`config.mk`:
```
export PLATFORM = asap7
export DESIGN_NAME = bus_fifo_in
export DESIGN_NICKNAME = d
export VERILOG_FILES = /design/src/rtl/bus_fifo_in.sv
export SDC_FILE = /design/constraint.sdc
export NUM_CORES = 1
export LEC_CHECK = 0
export BUFFER_PORTS_ARGS = -buffer_cell BUFx2_ASAP7_75t_R
export CAP_MARGIN = 40
export CORE_MARGIN = 1.2
export CORE_UTILIZATION = 57
export CORNER = TC
export CTS_CLUSTER_DIAMETER = 25
export CTS_CLUSTER_SIZE = 30
export DETAILED_ROUTE_END_ITERATION = 6
export PLACE_DENSITY_LB_ADDON = 0.12
export SYNTH_ARGS = -nofsm -noshare
export SYNTH_HDL_FRONTEND = slang
export SYNTH_SLANG_ARGS = --single-unit
```
`constraint.sdc`:
```
# times in ps, capacitances in fF
create_clock -name clk -period 1000 [get_ports clk]
set_clock_uncertainty 15 [all_clocks]
set_input_delay 150 -clock clk [delete_from_list [all_inputs] [get_ports clk]]
set_output_delay 150 -clock clk [all_outputs]
set_load 0.5 [all_outputs]
```
`src/rtl/bus_fifo_in.sv`:
```
// ----------------------------------------------------------------------------
// bus_fifo_in
//
// Per-driver input FIFO placed directly upstream of the bus generator/arbiter.
// The agent writes packets with push/D_in. The bus driver sees the oldest
// entry on D_pop, first-word-fall-through, qualified by pndng. It consumes
// that entry with pop.
//
// Parameters
//   width  packet width in bits (matches the bus driver pckg_sz)
//   depth  number of entries; any value >= 2, power of two not required
//
// Ports
//   clk       in   single clock, all state updates on the rising edge
//   reset     in   synchronous, active-high; has priority over push/pop
//   push      in   agent write strobe
//   D_in      in   agent write data, sampled when push = 1
//   pop       in   bus driver read strobe; consumes the current head
//   D_pop     out  head entry; all zeros when empty
//   pndng     out  FIFO holds at least one entry
//   full      out  FIFO holds depth entries
//   count     out  occupancy, 0..depth
//   overflow  out  sticky: a push arrived while full without a same-cycle
//                  pop. Only reset clears it.
//
// Configuration macro
//   FIFO_OVERWRITE_EN  when defined, a push into a full FIFO without a pop
//                      overwrites the oldest entry. When undefined (the
//                      default), that push is dropped. overflow is set in
//                      both cases.
//
// Every output comes from registered state. No input reaches an output
// through combinational logic.
// ----------------------------------------------------------------------------
module bus_fifo_in #(
  parameter int width = 16,
  parameter int depth = 8
) (
  input  logic                     clk,
  input  logic                     reset,
  input  logic                     push,
  input  logic [width-1:0]         D_in,
  input  logic                     pop,
  output logic [width-1:0]         D_pop,
  output logic                     pndng,
  output logic                     full,
  output logic [$clog2(depth):0]   count,
  output logic                     overflow
);

  localparam int PTR_W = (depth > 1) ? $clog2(depth) : 1;
  localparam int CNT_W = $clog2(depth) + 1;

  typedef logic [PTR_W-1:0] ptr_t;
  typedef logic [CNT_W-1:0] cnt_t;

  localparam ptr_t LAST_PTR  = ptr_t'(depth - 1);
  localparam cnt_t DEPTH_CNT = cnt_t'(depth);

  // Depth need not be a power of two. The wrap from the last slot back to
  // slot 0 is therefore an explicit compare, not natural binary rollover.
  function automatic ptr_t ptr_inc(input ptr_t p);
    return (p == LAST_PTR) ? '0 : p + 1'b1;
  endfunction

  // --------------------------------------------------------------------------
  // State
  // --------------------------------------------------------------------------
  logic [width-1:0] mem_q [depth];
  ptr_t             rd_ptr_q, rd_ptr_d;
  ptr_t             wr_ptr_q, wr_ptr_d;
  cnt_t             count_q,  count_d;
  logic             overflow_q, overflow_d;

  // --------------------------------------------------------------------------
  // Per-edge decode
  // --------------------------------------------------------------------------
  logic is_empty;
  logic is_full;
  logic do_push;     // accepted write that grows or replaces via a real pop
  logic do_pop;      // accepted read
  logic ovf_event;   // push while full with no pop alongside it
  logic overwrite;   // ovf_event that replaces the oldest entry
  logic wr_en;       // any write into the storage array this edge

  assign is_empty = (count_q == '0);
  assign is_full  = (count_q == DEPTH_CNT);

  // A pop on an empty FIFO is ignored. A push and a pop together on an empty
  // FIFO therefore behave as a plain push, with no bypass to D_pop.
  assign do_pop    = pop & ~is_empty;
  // A pop in the same cycle frees the slot, so a push into a full FIFO is
  // accepted when a pop comes with it.
  assign do_push   = push & (~is_full | pop);
  assign ovf_event = push & is_full & ~pop;

`ifdef FIFO_OVERWRITE_EN
  // Here wr_ptr equals rd_ptr. Writing there and advancing both pointers
  // drops the oldest entry and appends the new one. count stays at depth.
  assign overwrite = ovf_event;
`else
  assign overwrite = 1'b0;
`endif

  assign wr_en = do_push | overwrite;

  // --------------------------------------------------------------------------
  // Next-state logic
  // --------------------------------------------------------------------------
  // NOTE: combinational blocks assign a default to every output first, so no
  // path can leave a signal unassigned and infer a latch.
  always_comb begin
    wr_ptr_d   = wr_ptr_q;
    rd_ptr_d   = rd_ptr_q;
    count_d    = count_q;
    overflow_d = overflow_q | ovf_event;

    if (wr_en) begin
      wr_ptr_d = ptr_inc(wr_ptr_q);
    end
    if (do_pop || overwrite) begin
      rd_ptr_d = ptr_inc(rd_ptr_q);
    end

    // An overwrite is neither do_push nor do_pop, so it leaves count as is.
    unique case ({do_push, do_pop})
      2'b10:   count_d = count_q + 1'b1;
      2'b01:   count_d = count_q - 1'b1;
      default: count_d = count_q;
    endcase
  end

  // --------------------------------------------------------------------------
  // Control registers
  // --------------------------------------------------------------------------
  // NOTE: sequential state uses non-blocking assignments only. Every register
  // then samples its pre-edge value, and evaluation order cannot matter.
  always_ff @(posedge clk) begin
    if (reset) begin
      rd_ptr_q   <= '0;
      wr_ptr_q   <= '0;
      count_q    <= '0;
      overflow_q <= 1'b0;
    end else begin
      rd_ptr_q   <= rd_ptr_d;
      wr_ptr_q   <= wr_ptr_d;
      count_q    <= count_d;
      overflow_q <= overflow_d;
    end
  end

  // --------------------------------------------------------------------------
  // Storage array
  // --------------------------------------------------------------------------
  // NOTE: the data array is deliberately not reset. Stale contents are never
  // observable: D_pop is forced to zero while count is zero, and every slot
  // is written before it becomes the head again. Skipping the reset lets the
  // array map onto plain storage.
  always_ff @(posedge clk) begin
    if (!reset && wr_en) begin
      mem_q[wr_ptr_q] <= D_in;
    end
  end

  // --------------------------------------------------------------------------
  // Outputs (registered state only)
  // --------------------------------------------------------------------------
  assign D_pop    = is_empty ? '0 : mem_q[rd_ptr_q];
  assign pndng    = ~is_empty;
  assign full     = is_full;
  assign count    = count_q;
  assign overflow = overflow_q;

endmodule

```
==> After elaboration in Yosys (flattened, before gate mapping) <==
Memory sizes are Yosys's and may differ from the RTL's. A register that Yosys moved wholly into a read port is not among the register bits.
Index checks and enable logic that the tools add are counted.
{ "word_totals": {"register_bits": 11, "latchBits": 0, "mem_bits_rw": 128, "mem_bits_ro": 0, "input_bits": 20, "out_inout_bits": 23, "elab_cells": 35, "n_memories": 1} }
{ "mem_list": {"columns": ["memory", "words", "word_bits", "read_ports", "rd_ports_with_merged_regs", "write_ports", "line_no", "source"], "rows": [
  ["mem_q", 8, 16, 1, 1, 1, "69", "logic [width-1:0] mem_q [depth];"]
]} }
{ "op_classes": {"addsub": 4, "n_mul": 0, "n_div": 0, "order_cmp": 0, "n_eq_ne": 5, "shift": 0, "muxes": 8, "bitwise_logic": 9, "n_reduce_logical": 4} }
{ "op_table": {"columns": ["operator", "n"], "rows": [
  ["$mux W16", 1],
  ["$mux W3", 4],
  ["$pmux W4 S2", 1],
  ["$add A3 B1 Y3 const B", 2],
  ["$eq A3 B3 Y1 const B", 2],
  ["$add A4 B1 Y4 const B", 1],
  ["$and A1 B1 Y1", 4],
  ["$eq A4 B4 Y1 const B", 1],
  ["$logic_not A4 Y1", 1],
  ["$sub A4 B1 Y4 const B", 1],
  ["$not A1 Y1", 3],
  ["$eq A2 B1 Y1 const B", 1],
  ["$eq A2 B2 Y1 const B", 1],
  ["$mux W1", 2],
  ["$or A1 B1 Y1", 2],
  ["$reduce_bool A2 Y1", 1],
  ["$logic_and A1 B1 Y1", 1],
  ["$logic_not A1 Y1", 1]
]} }

==> Logic depth before layout (Yosys ltp) <==
Gate-level depths: netlist of the first run.
{ "depth": {"word_depth": 7, "mapped_depth": 9, "depth_no_buf": 7} }

==> Worst setup path after synthesis of the first run <==
Ideal clock, no wire load.
{ "synth_timing": {"kind": "input to register", "start": "input port push", "end": "register count_q[2], in the netlist count[2]", "setup_time_ps": 20.9, "t_arrival_ps": 372.1, "setup_slack_ps": 592.0, "stages": 9, "cell_sequence": "BUFx6f -> INVx2 -> OA211x2 -> BUFx2 -> FAx1 -> AND2x2 -> OA211x2 -> OR5x1 -> OAI21x1"} }
{ "synth_between": {"elab_chain_cells": 3, "word_cells_on_any_way": 5} }
{ "synth_rtl": {"columns": ["element", "line_no", "source"], "rows": [
  ["from (decl)", "41", "input logic push,"],
  ["$and A1 B1 Y1 *", "94", "assign do_push = push & (~is_full | pop);"],
  ["$eq A2 B1 Y1 / $eq A2 B2 Y1 (equally long branches)", "126", "unique case ({do_push, do_pop})"],
  ["$pmux W4 S2 / $reduce_bool A2 Y1 (equally long branches)", null, null],
  ["to (signal assigned)", "147", "count_q <= count_d;"],
  ["to (decl)", "72", "cnt_t count_q, count_d;"]
]} }
Every way passes the cells marked *; elsewhere a longest branch is shown, timed or not.
A chain may end at the register's enable or synchronous reset.

==> flow_metrics.py, run 1 <==
metrics = {
    "clock_tree": {
        "root_buffer": "BUFx4",
        "cts-resized-gates": 0,
        "cts_buffers": 17,
        "cts.htree.levels": 4,
        "path_clk_slew_ps": 16,
        "cts_sinks": 142,
        "cts_tree": "built",
        "clock_latency_ps": 84,
        "clockBufferDepth": 2,
        "ctsHoldBuffers": 0,
        "post-cts-setup-buffer-count": 0,
    },
    "power_and_ir_drop": {
        "leakage_nw": 101,
        "power_w": 0.000592,
        "powerDensity_nw_per_um2": 5420,
        "peakVddDrop_v": 0.00138,
    },
    "sta": {
        "setup_viol": 0,
        "rsz0062_at_grt": "no",
        "fin_setup_tns_ps": 0,
        "fmax_mhz": 1420,
        "finalCritPeriodShare_pct": 70.2,
        "finalHoldViolations": 0,
        "layout_min_cycle_time_ps": 702,
        "timing.final.ws_setup_ps": 298,
        "slew_headroom_pct": 28.6,
        "slew_viol_final": 0,
        "tightest_slew_ps": 229,
    },
    "critical_path": {
        "crit_family": "buffers and inverters",
        "crit_arrival_ps": 537,
        "cp_num_buf_inv": 2,
        "worstRegToRegCells": 6,
        "cp-endpoint": "D_pop[14]",
        "critical_path_cell_count": 5,
        "r2r-end": "mem_q[6][6]",
        "rr_startpoint": "count[2]",
        "end_kind": "output port",
        "worstSetupPathType": "reg -> out",
        "start_kind": "flip-flop",
        "cpPeakStageDelay_ps": 145,
        "crit_chain": "INVx1 > OA211x2 > OR3x1 > AND3x1 > BUFx2",
        "cp.required_ps": 835,
        "slowest_stage": "DFFHQNx1",
        "worstPathMaxFanout": 33,
        "ff2ff_setup_slack_ps": 625,
    },
    "floorplan": {
        "coreArea_sq_um": 176,
        "ios": 43,
        "die-width_microns": 15.8,
        "dieArea_sq_um": 250,
        "initial_utilization_pct": 58.0,
        "chipHeight_microns": 15.8,
        "num_rows": 49,
    },
    "placed_design": {
        "dp_cells": 918,
        "dp_slack_ps": 402,
        "dp_hpwl_mm": 1.39,
        "finalWeightedCongestion": 0.536,
        "port_buffers": 42,
    },
    "job": {
        "cap_viol_max_count": 0,
    },
    "detailed_routing": {
        "drc": 0,
        "antenna_left": 0,
        "viasPerCell": 7.89,
        "drt_iter0_markers": 201,
        "firstDrtPassIters": 4,
        "routed_wl_mm": 2.34,
        "avgRoutedWirePerCell_microns": 2.46,
        "routed-via-count": 7499,
    },
    "global_routing": {
        "grt_pass1_wl_mm": 3.55,
        "overflow": 0,
        "grt_pass1_vias": 6935,
        "grt_max_degree": 62,
        "grt_use_total_pct": 11.4,
    },
    "final_layout": {
        "antenna_cells": 0,
        "final_cells": 951,
        "area.growth.synth_to_final_pct": 6.75,
        "nNetsFinal": 861,
        "drive_gt1_share_pct": 28.5,
    },
    "synth": {
        "ys_warn_count": 1,
        "yosys-top-cells-area": "DFFHQNx1 (40%), OR3x1 (8.5%), OA211x2 (7.5%)",
        "synth_xor_xnor_area_share_pct": 0.313,
        "synth_top_area_cell": "DFFHQNx1",
        "synth_comb_area_leader": "simple AND/OR/NAND/NOR gates",
        "syn_area_per_cell_sq_um": 0.123,
        "synth-seq-cells": 142,
        "synth-adder-area-share_pct": 0.199,
        "syn_inst": 836,
        "synthArstFlopShare_pct": 0,
        "synth_compound_area_share_pct": 22.6,
        "synth-simple-area-share_pct": 24.9,
        "yosysSeqAreaShare_pct": 40.4,
        "synth_flop_cell": "DFFHQNx1",
        "synth.most_common_cell": "DFFHQNx1",
        "ys_types": 37,
        "synth_common_cells": "DFFHQNx1 (142), INVx1 (124), OR3x1 (100)",
        "syn_area_sq_um": 102,
        "synth_nets": 857,
        "synth_top_cell_area_share_pct": 40.4,
    },
    "status": {
        "outcome": "finished, final reports clean",
    },
    "min_path": {
        "hold_path.class": "reg -> reg",
    },
}
## registers in the layout, indices dropped and copies added, names as in the netlist, named ones only
| signal | count |
|---|---|
| count | 4 |
| mem_q | 128 |
| overflow | 1 |
| rd_ptr_q | 3 |
| wr_ptr_q | 3 |
## worst min-delay path by stage
stage                      start  depth (start not counted)  slack (ps)            to
finish               mem_q[5][1]                          2          50   mem_q[5][1]
global route        mem_q[3][13]                          2          52  mem_q[3][13]
CTS                  mem_q[5][6]                          2          50   mem_q[5][6]
detailed placement   mem_q[5][1]                          2          50   mem_q[5][1]
global placement    mem_q[5][11]                          2          50  mem_q[5][11]
floorplan            mem_q[3][0]                          2          49   mem_q[3][0]
## metal layers
layer	vias up	track usage, %	routed length [microns]
M1	2837	-	-
M2	4170	25.1	852
M3	456	24.5	1210
M4	36	3.12	235
M5	0	2.54	38
M6	0	0	0
M7	-	0	0
## where the power goes
part           switching [W]  internal (W)
Sequential         0.0000248      0.000220
Combinational      0.0000821     0.0000987
Clock              0.0000716     0.0000951
Total               0.000178      0.000413
## kinds of logic after synthesis
| logic type | Yosys count |
|---|---|
| adders and majority gates | 1 |
| buffers and inverters | 192 |
| xor gates and xnor gates | 2 |
| DFF | 142 |
| and+or+nand+nor | 277 |
| AOI/OAI and AO/OA | 222 |
## layout make-up
type | instances | area, sq um
Tap cell | 98 | 2.86
Sequential cell | 142 | 41.4
Inverter | 127 | 5.61
Multi-Input combinational cell | 502 | 49.1
Fill cell | 962 | 67.1
Clock inverter | 11 | 0.933
Timing Repair Buffer | 50 | 5.04
Clock buffer | 21 | 4.33
## placed cells by master (no fill, tap or decap), drive strengths merged
cell type and count:
BUF 71, AND3 74, OR5 3, AND5 3, XOR2 2, AOI211 2, NAND3 1, AOI21 17
NOR2 7, AND2 5, DFFHQN 142, AND4 4, AO22 1, OA211 66, OR2 1, AO21 67
NOR3 1, OR4 5, OR3 101, FA 1, INV 138, NAND2 72, OAI21 2, OA21 67
## through the flow
stage | hold WS [ps] | instance area, sq um | util (%)
2_1_floorplan | 48.6 | 102 | -
3_3_place_gp | 49.9 | 102 | 58.0
3_5_place_dp | 49.7 | 104 | 58.8
4_1_cts | 50.3 | 109 | 61.8
5_1_grt | 51.7 | 109 | 62.0
6_report | 50.3 | 109 | 62.0
## worst register-to-register path: stages, from the launching register on
cell and delay, ps:
DFFHQNx1 77, AND3x2 45, AND3x1 27, BUFx3 61
BUFx16f 50, NOR2x2 45, OA21x2 47
Power figures use the tool's default switching activity.
==> run 2: changes to the inputs <==
Clock period 1000 ps to 705 ps, I/O delays scaled along.
==> run 2 against run 1 <==
Total power grew 49%. Die area did not move. Critical path depth increased by 1. Highest routed layer unchanged. Largest power group unchanged. Final cell count down 0.11%.
==> flow_metrics.py, run 2 (same netlist as run 1, synthesis figures left out) <==
metrics = {
    "sta": {
        "fmax_mhz": 1780,
        "fin_setup_tns_ps": 0,
        "finalCritPeriodShare_pct": 79.6,
        "tightest_slew_ps": 224,
        "rsz0062_at_grt": "no",
        "slew_headroom_pct": 30.0,
        "layout_min_cycle_time_ps": 561,
        "setup_viol": 0,
        "slew_viol_final": 0,
        "timing.final.ws_setup_ps": 144,
        "finalHoldViolations": 0,
        "fin_hold_ws_ps": 34.2,
    },
    "power_and_ir_drop": {
        "powerDensity_nw_per_um2": 8070,
        "p_comb_share_pct": 28.0,
        "leakage_nw": 101,
        "peakVddDrop_v": 0.00250,
        "p_clk_share_pct": 32.5,
        "power.switching_w": 0.000247,
        "p_seq_share_pct": 39.5,
        "power_w": 0.000885,
        "p_sw_share_pct": 27.9,
        "p_int_w": 0.000638,
    },
    "job": {
        "cap_viol_max_count": 0,
    },
    "critical_path": {
        "ff2ff_setup_slack_ps": 276,
        "worstSetupPathType": "reg -> out",
        "start_kind": "flip-flop",
        "crit_arrival_ps": 441,
        "rr_startpoint": "count[2]",
        "end_kind": "output port",
        "r2r-end": "mem_q[3][12]",
        "cp.required_ps": 584,
        "worstPathMaxFanout": 33,
        "worstRegToRegCells": 5,
    },
    "final_layout": {
        "layout_common_cells": "DFFHQNx1 (141), INVx1 (124), OR3x1 (100)",
        "largest_reg_flops": 128,
        "nNetsFinal": 860,
        "area.growth.synth_to_final_pct": 7.06,
        "drive_gt1_share_pct": 28.4,
        "final_common_cell": "DFFHQNx1",
        "finalInstanceArea_sq_um": 110,
        "antenna_cells": 0,
        "fill_cells": 925,
        "regMostFlops": "mem_q",
    },
    "clock_tree": {
        "clockBufferDepth": 2,
        "post-cts-setup-buffer-count": 0,
        "cts_sinks": 142,
        "root_buffer": "BUFx4",
        "cts.htree.levels": 4,
        "cts_tree": "built",
        "cts-resized-gates": 0,
        "path_clk_slew_ps": 15,
        "clock_latency_ps": 86,
        "cts_buffers": 17,
        "ctsHoldBuffers": 0,
    },
    "detailed_routing": {
        "routed_wl_mm": 2.35,
        "drt_iter0_markers": 180,
        "routed-via-count": 7579,
        "antenna_left": 0,
        "drc": 0,
        "avgRoutedWirePerCell_microns": 2.47,
        "firstDrtPassIters": 4,
        "viasPerCell": 7.98,
    },
    "floorplan": {
        "num_rows": 49,
        "dieArea_sq_um": 250,
        "chipHeight_microns": 15.8,
        "ios": 43,
        "die-width_microns": 15.8,
        "coreArea_sq_um": 176,
        "initial_utilization_pct": 58.0,
    },
    "status": {
        "outcome": "finished, final reports clean",
    },
    "global_routing": {
        "grt_pass1_wl_mm": 3.55,
        "grt_max_degree": 75,
        "overflow": 0,
        "grt_pass1_vias": 6623,
        "grt_use_total_pct": 11.4,
    },
    "placed_design": {
        "port_buffers": 42,
        "dp_hpwl_mm": 1.38,
        "place_area_sq_um": 103,
        "dp_slack_ps": 231,
        "finalWeightedCongestion": 0.532,
    },
    "min_path": {
        "hold_path.class": "in -> reg",
        "min-delay-start": "reset",
        "holdPathEnd": "count[1]",
        "hold_depth": 2,
    },
}
## run 2: cell count changes in the layout (fill, tap and decap cells not counted), sizes merged
cell  before  now
BUF       71   79
INV      138  129
## run 2: area by class of cell
type | count | area, sq um | area share, %
multi-input combinational | 502 | 49.1 | 44.8
clock buffer | 30 | 6.46 | 5.89
clock inverter | 2 | 0.146 | 0.133
sequential | 142 | 41.4 | 37.8
timing repair buffer | 49 | 4.02 | 3.67
inverter | 127 | 5.61 | 5.12
tap | 98 | 2.86 | 2.61
## run 2: stage by stage
step                util, %  instances
floorplan                 -        836
global placement       58.3        917
detailed placement     58.3        917
CTS                    62.0        949
global route           62.1        950
finish                 62.1        950
## run 2: metal layers
layer  track usage (%)  up-vias  routed length, microns
M1                   -     2835                       -
M2                26.1     4184                     852
M3                23.9      521                    1180
M4                3.23       39                     267
M5                2.15        0                      42
M6                   0        0                       0
M7                   0        -                       0
## run 2: worst max-delay path by stage
stage	endpoint	slack, ps
3_5_place_dp	mem_q[2][4]	231
5_1_grt	D_pop[5]	130
3_3_place_gp	mem_q[2][12]	233
6_report	D_pop[6]	144
2_1_floorplan	count[2]	341
4_1_cts	D_pop[5]	148
## run 2: critical path, stage by stage, from the launching register on
cell and delay, ps:
DFFHQNx1 50, BUFx3 44, INVx1 100, OA211x2 82, OR3x1 30, AND3x1 21, BUFx2 21
## run 2: power by group through the flow
stage	clock network, W	logic, W	registers, W
after CTS	0.000287	0.000248	0.000349
after floorplan	0	0.000218	0.000342
after global placement	0	0.000245	0.000356
after detailed placement	0	0.000247	0.000356
final	0.000288	0.000248	0.000349
after global routing	0.000295	0.000260	0.000352
==> run 3: changes to the inputs <==
Settings changed: CORE_UTILIZATION 57 to 55.
Clock period 705 ps to 499 ps, I/O delays scaled along.
==> run 3 against run 2 <==
Flip-flop and latch count did not move. Worst hold slack got worse by 27 ps. Critical endpoint is now D_pop[5]. Sequential power is 38% higher. Global-route usage fell by 0.77 points. Utilization is 1.5 points lower. Sequential share of layout area grew 0.29 points. Via count shrank 1.1%. Combinational power increased by 47%. Clock power rose by 24%. Die area increased by 3.1%. Worst setup slack worse by 130 ps. Critical path type unchanged. Clock-buffer cell count shrank 4.
==> flow_metrics.py, run 3 (same netlist as run 1, synthesis figures left out) <==
metrics = {
    "floorplan": {
        "initial_utilization_pct": 57.1,
        "coreArea_sq_um": 179,
        "chipHeight_microns": 16.0,
        "num_rows": 49,
        "dieArea_sq_um": 257,
        "ios": 43,
        "die-width_microns": 16.0,
    },
    "critical_path": {
        "crit_arrival_ps": 400,
        "crit_chain": "BUFx10 > OA211x2 > OR3x1 > AND3x1 > BUFx2",
        "worstPathMaxFanout": 128,
        "ff2ff_setup_slack_ps": 112,
        "slowest_stage": "OA211x2",
        "start_kind": "flip-flop",
        "worstSetupPathType": "reg -> out",
        "cp.required_ps": 409,
        "cp_num_buf_inv": 2,
        "crit_family": "compound AO/OA/AOI/OAI gates",
        "end_kind": "output port",
        "cpPeakStageDelay_ps": 71,
    },
    "clock_tree": {
        "path_clk_slew_ps": 16,
        "cts.htree.levels": 4,
        "clock_latency_ps": 84,
        "clockBufferDepth": 2,
        "cts_sinks": 142,
        "post-cts-setup-buffer-count": 0,
        "root_buffer": "BUFx4",
        "cts_tree": "built",
        "cts_buffers": 17,
    },
    "min_path": {
        "hold_path.class": "in -> reg",
    },
    "detailed_routing": {
        "viasPerCell": 7.85,
        "firstDrtPassIters": 4,
        "avgRoutedWirePerCell_microns": 2.40,
        "drt_iter0_markers": 208,
        "antenna_left": 0,
        "routed-via-count": 7492,
        "drc": 0,
        "routed_wl_mm": 2.29,
    },
    "job": {
        "cap_viol_max_count": 0,
    },
    "sta": {
        "layout_min_cycle_time_ps": 489,
        "slew_viol_final": 0,
        "finalCritPeriodShare_pct": 98.1,
        "slew_headroom_pct": 33.0,
        "rsz0062_at_grt": "no",
        "finalHoldViolations": 0,
        "tightest_slew_ps": 214,
        "fin_setup_tns_ps": 0,
        "setup_viol": 0,
        "fmax_mhz": 2040,
    },
    "global_routing": {
        "grt_pass1_wl_mm": 3.51,
        "grt_use_total_pct": 10.7,
        "grt_max_degree": 129,
        "grt_pass1_vias": 6748,
        "overflow": 0,
    },
    "power_and_ir_drop": {
        "peakVddDrop_v": 0.00310,
        "leakage_nw": 98.8,
        "powerDensity_nw_per_um2": 11000,
    },
    "placed_design": {
        "port_buffers": 42,
        "finalWeightedCongestion": 0.548,
        "dp_hpwl_mm": 1.37,
        "place_area_sq_um": 103,
    },
    "final_layout": {
        "regMostFlops": "mem_q",
        "layout_common_cells": "DFFHQNx1 (141), INVx1 (124), OR3x1 (100)",
        "antenna_cells": 0,
        "finalInstanceArea_sq_um": 109,
        "largest_reg_flops": 128,
        "nNetsFinal": 864,
        "drive_gt1_share_pct": 28.7,
        "final_common_cell": "DFFHQNx1",
        "area.growth.synth_to_final_pct": 6.25,
    },
    "status": {
        "outcome": "finished, final reports clean",
    },
}
run 3: worst paths after layout:
path,depth (start not counted),end,startpoint
setup reg to reg,5,mem_q[3][9],count[0]
hold / removal,2,mem_q[4][13],D_in[13]
hold reg to reg,2,mem_q[3][6],mem_q[3][6]
setup / recovery,5,D_pop[5],flip-flop
run 3: worst reg2reg max path: cells and delay by family (launching register included):
kind	cells	stage delay (ps)
compound gates	1	18
buf+inv	1	75
flops	1	74
simple gates	3	189
run 3: repair_timing:
action,in CTS,in global routing
gates resized for setup,0,0
endpoints found under the hold margin,0,1
hold buffers,0,1
run 3: cell type report:
cell class	count	area (sq um)
Tap cell	98	2.86
Sequential cell	142	41.4
Clock buffer	26	5.23
Clock inverter	6	0.437
Multi-Input combinational cell	502	49.1
Timing Repair Buffer	53	4.13
Fill cell	982	70.5
Inverter	127	5.61
run 3: power by group:
part	internal, W	switching, W	total (W)
Combinational	0.000192	0.000172	0.000364
Clock	0.000219	0.000138	0.000357
Sequential	0.000441	0.0000396	0.000480
Total	0.000851	0.000350	0.00120
run 3: per-layer routing:
metal | vias up | track usage, % | wire length [microns]
M7 | - | 0 | 0
M6 | 0 | 0 | 0
M5 | 0 | 1.72 | 27
M4 | 30 | 2.73 | 245
M3 | 490 | 22.3 | 1140
M2 | 4129 | 24.7 | 870
M1 | 2843 | - | -
run 3: per-stage QoR:
stage	setup WS, ps	hold slack, ps	std cells	util, %	power (W)
floorplan	164	48.6	836	-	0.000791
global placement	124	49.9	921	57.5	0.000847
detailed placement	121	49.8	921	57.5	0.000851
CTS	35.3	0.0535	953	60.6	0.00120
global route	3.00	4.41	954	60.7	0.00123
finish	9.54	7.39	954	60.7	0.00120
